**src/rtl/mem_array_ctrl.sv**
```systemverilog
// Word-addressed memory array with byte-enable writes, a fixed-latency read pipeline
// and a hardware sequencer that zeroes every word after reset or on a clear request.
module mem_array_ctrl #(
    parameter int DATA_W = 8,
    parameter int ADDR_W = 8,
    parameter int DEPTH  = 256,
    parameter int RD_LAT = 1
) (
    input  logic                clk,
    input  logic                rst_n,
    input  logic                clear,
    input  logic                req_valid,
    output logic                req_ready,
    input  logic                req_write,
    input  logic [ADDR_W-1:0]   req_addr,
    input  logic [DATA_W-1:0]   req_wdata,
    input  logic [DATA_W/8-1:0] req_be,
    output logic                rsp_valid,
    output logic [DATA_W-1:0]   rsp_rdata,
    output logic                rsp_err,
    output logic                busy
);

    localparam int NB = DATA_W / 8;
    localparam int CW = $clog2(DEPTH + 1);
    localparam int AI = (DEPTH > 1) ? $clog2(DEPTH) : 1;
    localparam logic [CW-1:0]   CLR_LAST = CW'(DEPTH - 1);
    localparam logic [ADDR_W:0] DEPTH_C  = (ADDR_W + 1)'(DEPTH);

    typedef enum logic {INIT, RUN} state_t;

    state_t            state, state_nxt;
    logic [CW-1:0]     clr_ptr;
    logic [DATA_W-1:0] mem [0:DEPTH-1];

    logic          accept, oor, wr_acc, rd_acc;
    logic [AI-1:0] req_idx, clr_idx;

    assign accept  = req_valid & req_ready;
    assign oor     = {1'b0, req_addr} >= DEPTH_C;
    assign wr_acc  = accept & req_write & ~oor & (|req_be);
    assign rd_acc  = accept & ~req_write;
    assign req_idx = AI'(req_addr);
    assign clr_idx = AI'(clr_ptr);

    always_ff @(posedge clk or negedge rst_n) begin
        if (!rst_n) begin
            state   <= INIT;
            clr_ptr <= '0;
        end else begin
            state <= state_nxt;
            if (state == INIT)
                clr_ptr <= (clr_ptr == CLR_LAST) ? '0 : clr_ptr + CW'(1);
            else
                clr_ptr <= '0;
        end
    end

    always_comb begin
        state_nxt = state;
        busy      = 1'b0;
        req_ready = 1'b0;
        case (state)
            INIT: begin
                busy = 1'b1;
                if (clr_ptr == CLR_LAST)
                    state_nxt = RUN;
            end
            RUN: begin
                req_ready = 1'b1;
                if (clear)
                    state_nxt = INIT;
            end
            default: state_nxt = INIT;
        endcase
    end

    // Array contents are never reset; the INIT sweep is what zeroes them.
    always_ff @(posedge clk) begin
        if (state == INIT) begin
            mem[clr_idx] <= '0;
        end else if (wr_acc) begin
            for (int i = 0; i < NB; i++)
                if (req_be[i])
                    mem[req_idx][8*i +: 8] <= req_wdata[8*i +: 8];
        end
    end

    // Stage p0: array read captured on the acceptance edge
    logic              vld_p0, err_p0;
    logic [DATA_W-1:0] data_p0;

    always_ff @(posedge clk or negedge rst_n) begin
        if (!rst_n) begin
            vld_p0  <= 1'b0;
            err_p0  <= 1'b0;
            data_p0 <= '0;
        end else begin
            vld_p0 <= rd_acc;
            err_p0 <= rd_acc & oor;
            if (rd_acc)
                data_p0 <= oor ? '0 : mem[req_idx];
        end
    end

    // Stage p1: optional extra delay for RD_LAT == 2
    generate
        if (RD_LAT == 2) begin : g_lat2
            logic              vld_p1, err_p1;
            logic [DATA_W-1:0] data_p1;

            always_ff @(posedge clk or negedge rst_n) begin
                if (!rst_n) begin
                    vld_p1  <= 1'b0;
                    err_p1  <= 1'b0;
                    data_p1 <= '0;
                end else begin
                    vld_p1 <= vld_p0;
                    err_p1 <= err_p0;
                    if (vld_p0)
                        data_p1 <= data_p0;
                end
            end

            assign rsp_valid = vld_p1;
            assign rsp_err   = err_p1;
            assign rsp_rdata = data_p1;
        end else begin : g_lat1
            assign rsp_valid = vld_p0;
            assign rsp_err   = err_p0;
            assign rsp_rdata = data_p0;
        end
    endgenerate

endmodule

```
**config.mk**
```make
export PLATFORM = ihp-sg13g2
export DESIGN_NAME = mem_array_ctrl
export DESIGN_NICKNAME = d
export VERILOG_FILES = /design/src/rtl/mem_array_ctrl.sv
export SDC_FILE = /design/constraint.sdc
export NUM_CORES = 2
export LEC_CHECK = 0
export BUFFER_PORTS_ARGS = -buffer_cell sg13g2_buf_2
export CORE_MARGIN = 25
export CORE_UTILIZATION = 56
export DETAILED_ROUTE_END_ITERATION = 8
export HOLD_SLACK_MARGIN = 0.02
export PLACE_DENSITY_LB_ADDON = 0.2
export SYNTH_ARGS = -nofsm -noshare
export SYNTH_HDL_FRONTEND = slang
export SYNTH_SLANG_ARGS = --single-unit
export TNS_END_PERCENT = 10
```
**constraint.sdc**
```tcl
create_clock -name clk -period 1.5 [get_ports clk]
set_clock_uncertainty 0.2 [all_clocks]
set_input_delay 0.225 -clock clk [delete_from_list [all_inputs] [get_ports clk]]
set_output_delay 0.225 -clock clk [all_outputs]
set_load 0.01 [all_outputs]
```
==> results.toml <==
[cells_and_area]
final_util_pct = 72.0
final_common_cell = "mux2_1"
nNetsFinal = 10902
num_antenna_cells = 0
drive_above_1_share_pct = 18.0
final_cells = 10888
area_growth_pct = 27.3
layout_common_cells = "mux2_1 (2131), dfrbpq_1 (2061), tiehi (2048)"
stdcell_area_sq_mm = 0.236

[setup_path]
cp.arrival_ps = 2110
cp-end-kind = "flop"
rr_startpoint = "state"
critPathRequiredTime_ps = 1630
worst_setup_path_start_kind = "primary input"
r2r_slack_ps = -380
cp_max_fo = 8
critPathLaunch = "req_addr[3]"
crit_type = "primary input to flop"
r2r_cells = 12

[clock_network]
cts_tree = "built"
clock_path_buffers = 4
cts_buffers = 340
path_clk_slew_ps = 30
clockRootBuffer = "buf_16"
cts-htree-levels = 6
clock_latency_ps = 470
cts.sinks = 2067

[place]
place_hpwl_um = 322000
gp_congestion = 0.509
post-place-ws_ps = -1160
dpl.cell_count = 10454
io_buffers = 32
place_area_sq_mm = 0.217

[timing]
drv_fanout = 1
maxSlewViolCount = 0
setup_viol_count_final = 2056
maxSlewHeadroom_pct = 83.3
tns_ps = -611570
min_period_over_period_pct = 132
tightest_slew_ps = 419
fin_crit_ps = 1980
holdWs_ps = 84.6
rsz0062_at_grt = "true"
finalHoldViolCount = 0
fin_ws_ps = -481
max_freq_mhz = 505

[run_status]
violations = "max-fanout violations, negative setup slack"
outcome = "complete, but fails checks"

[floorplanning]
dieArea_sq_mm = 0.391
pin_count = 34
tap_cells = 0
dieWidth_um = 625
rows = 151
start_util_pct = 56.5
core_area_sq_mm = 0.328
die_h_um = 625

[detailed_routing]
viasPerCell = 6.08
ant_nets = 0
wl_um = 426000
drc = 0
drtIter0Drc = 4226
vias = 66149
wl_per_cell_um = 39.1
first_pass_iters = 5

[global_route]
antenna_found_initial = 7
grt_usage_pct = 13.7
grt_max_degree = 17
grt_overflow = 0
grt_pass1_wl_um = 604000
first_global_vias = 70098

[synthesis]
yosysWarningCount = 1
syn_avg_cell_area_sq_um = 27.6
synth_area_sq_mm = 0.185
synth-seq-cells = 2067
syn_inst = 6709
ys_types = 41
synth-seq-area-share_pct = 54.6

[pwr]
power.total_mw = 136
vdd_drop_max_uv = 13800
powerDensity_mw_per_mm2 = 578
power_leakage_nw = 7880

[job]
cap_violations = 0

[worst_hold_path]
min_from = "clr_ptr[8]"
whs_path_depth = 2
hp-class = "flop to flop"
[cell type report]
class,count,area [sq um]
sequential,2067,101000
fill,12796,91900
multi-input combinational,3801,69000
timing repair buffer,2607,34900
clock buffer,350,15900
tie,2049,14900
inverter,14,99.8
[cells in the mapped netlist (all sizes together)]
library cell,instances,area share (%)
and3,2,0.014
and2,32,0.16
or2,16,0.078
inv,14,0.051
dfrbpq,2067,55
nand3,37,0.18
nor2,344,1.9
xnor2,4,0.031
a221oi,62,0.49
nand2,112,0.49
tiehi,1,0.0039
nand4,23,0.14
nor4,18,0.11
buf,825,8.2
nand2b,138,0.70
o21ai,182,0.89
a21o,17,0.12
mux4,479,9.8
a21oi,58,0.28
and4,5,0.039
mux2,2135,21
or3,2,0.014
nor3,29,0.15
or4,1,0.0078
xor2,3,0.023
nand3b,7,0.048
tielo,1,0.0039
a22oi,73,0.43
nor2b,22,0.11
[metal layers]
metal   up-vias  global-route usage, %  routed length [um]
Metal1    32900                      -                   -
Metal2    31539                   32.3              217000
Metal3     1663                   22.6              192000
Metal4       47                  0.674               17400
Metal5        -                0.00948                 467
[state kept, by name, indices dropped and copies added (netlist names)]
name,count
rsp_valid,1
clr_ptr,9
rsp_rdata,8
state,1
mem,2048
[report_power, final]
group	total, mW	switching, mW	internal (mW)
clock	51.3	17.4	34.0
combinational	10.1	5.23	4.92
sequential	74.9	0.0984	74.8
[worst max-delay path, cell delays in order]
cell	delay (ps)
buf_2	100
buf_16	100
buf_16	80
nor2_1	310
buf_1	220
o21ai_1	70
a21o_1	110
o21ai_1	80
a21oi_1	50
buf_2	110
a221oi_1	310
buf_2	190
nor4_2	50
a21oi_1	80
[worst paths after layout]
path | end
min in group asynchronous | clr_ptr[5]
setup reg to reg | mem[233][1]
max in group asynchronous | rsp_rdata[4]
hold / removal | clr_ptr[8]
hold reg to reg | clr_ptr[8]
setup / recovery | rsp_rdata[1]
[kinds of logic (layout without fill, tap and decap cells)]
family | Yosys count | in the layout | share of synthesized area [%]
AOI/OAI and AO/OA | 392 | 392 | 2.20
xor gates and xnor gates | 7 | 7 | 0.0548
buffers and inverters | 839 | 2971 | 8.27
DFF | 2067 | 2067 | 54.6
muxes | 2614 | 2614 | 30.7
other | 2 | 2049 | 0.00783
and+or+nand+nor | 788 | 788 | 4.10
[timing repair]
action / CTS / global route
hold buffers: 13 / 0
hold endpoints to repair: 158 / 0
cloned: 0 / 0
setup endpoints to repair: 2062 / 2063
pin swaps: 111 / 53
setup buffers: 49 / 33
resized for setup: 187 / 52
Note: power is estimated with default switching activity, not from simulation.
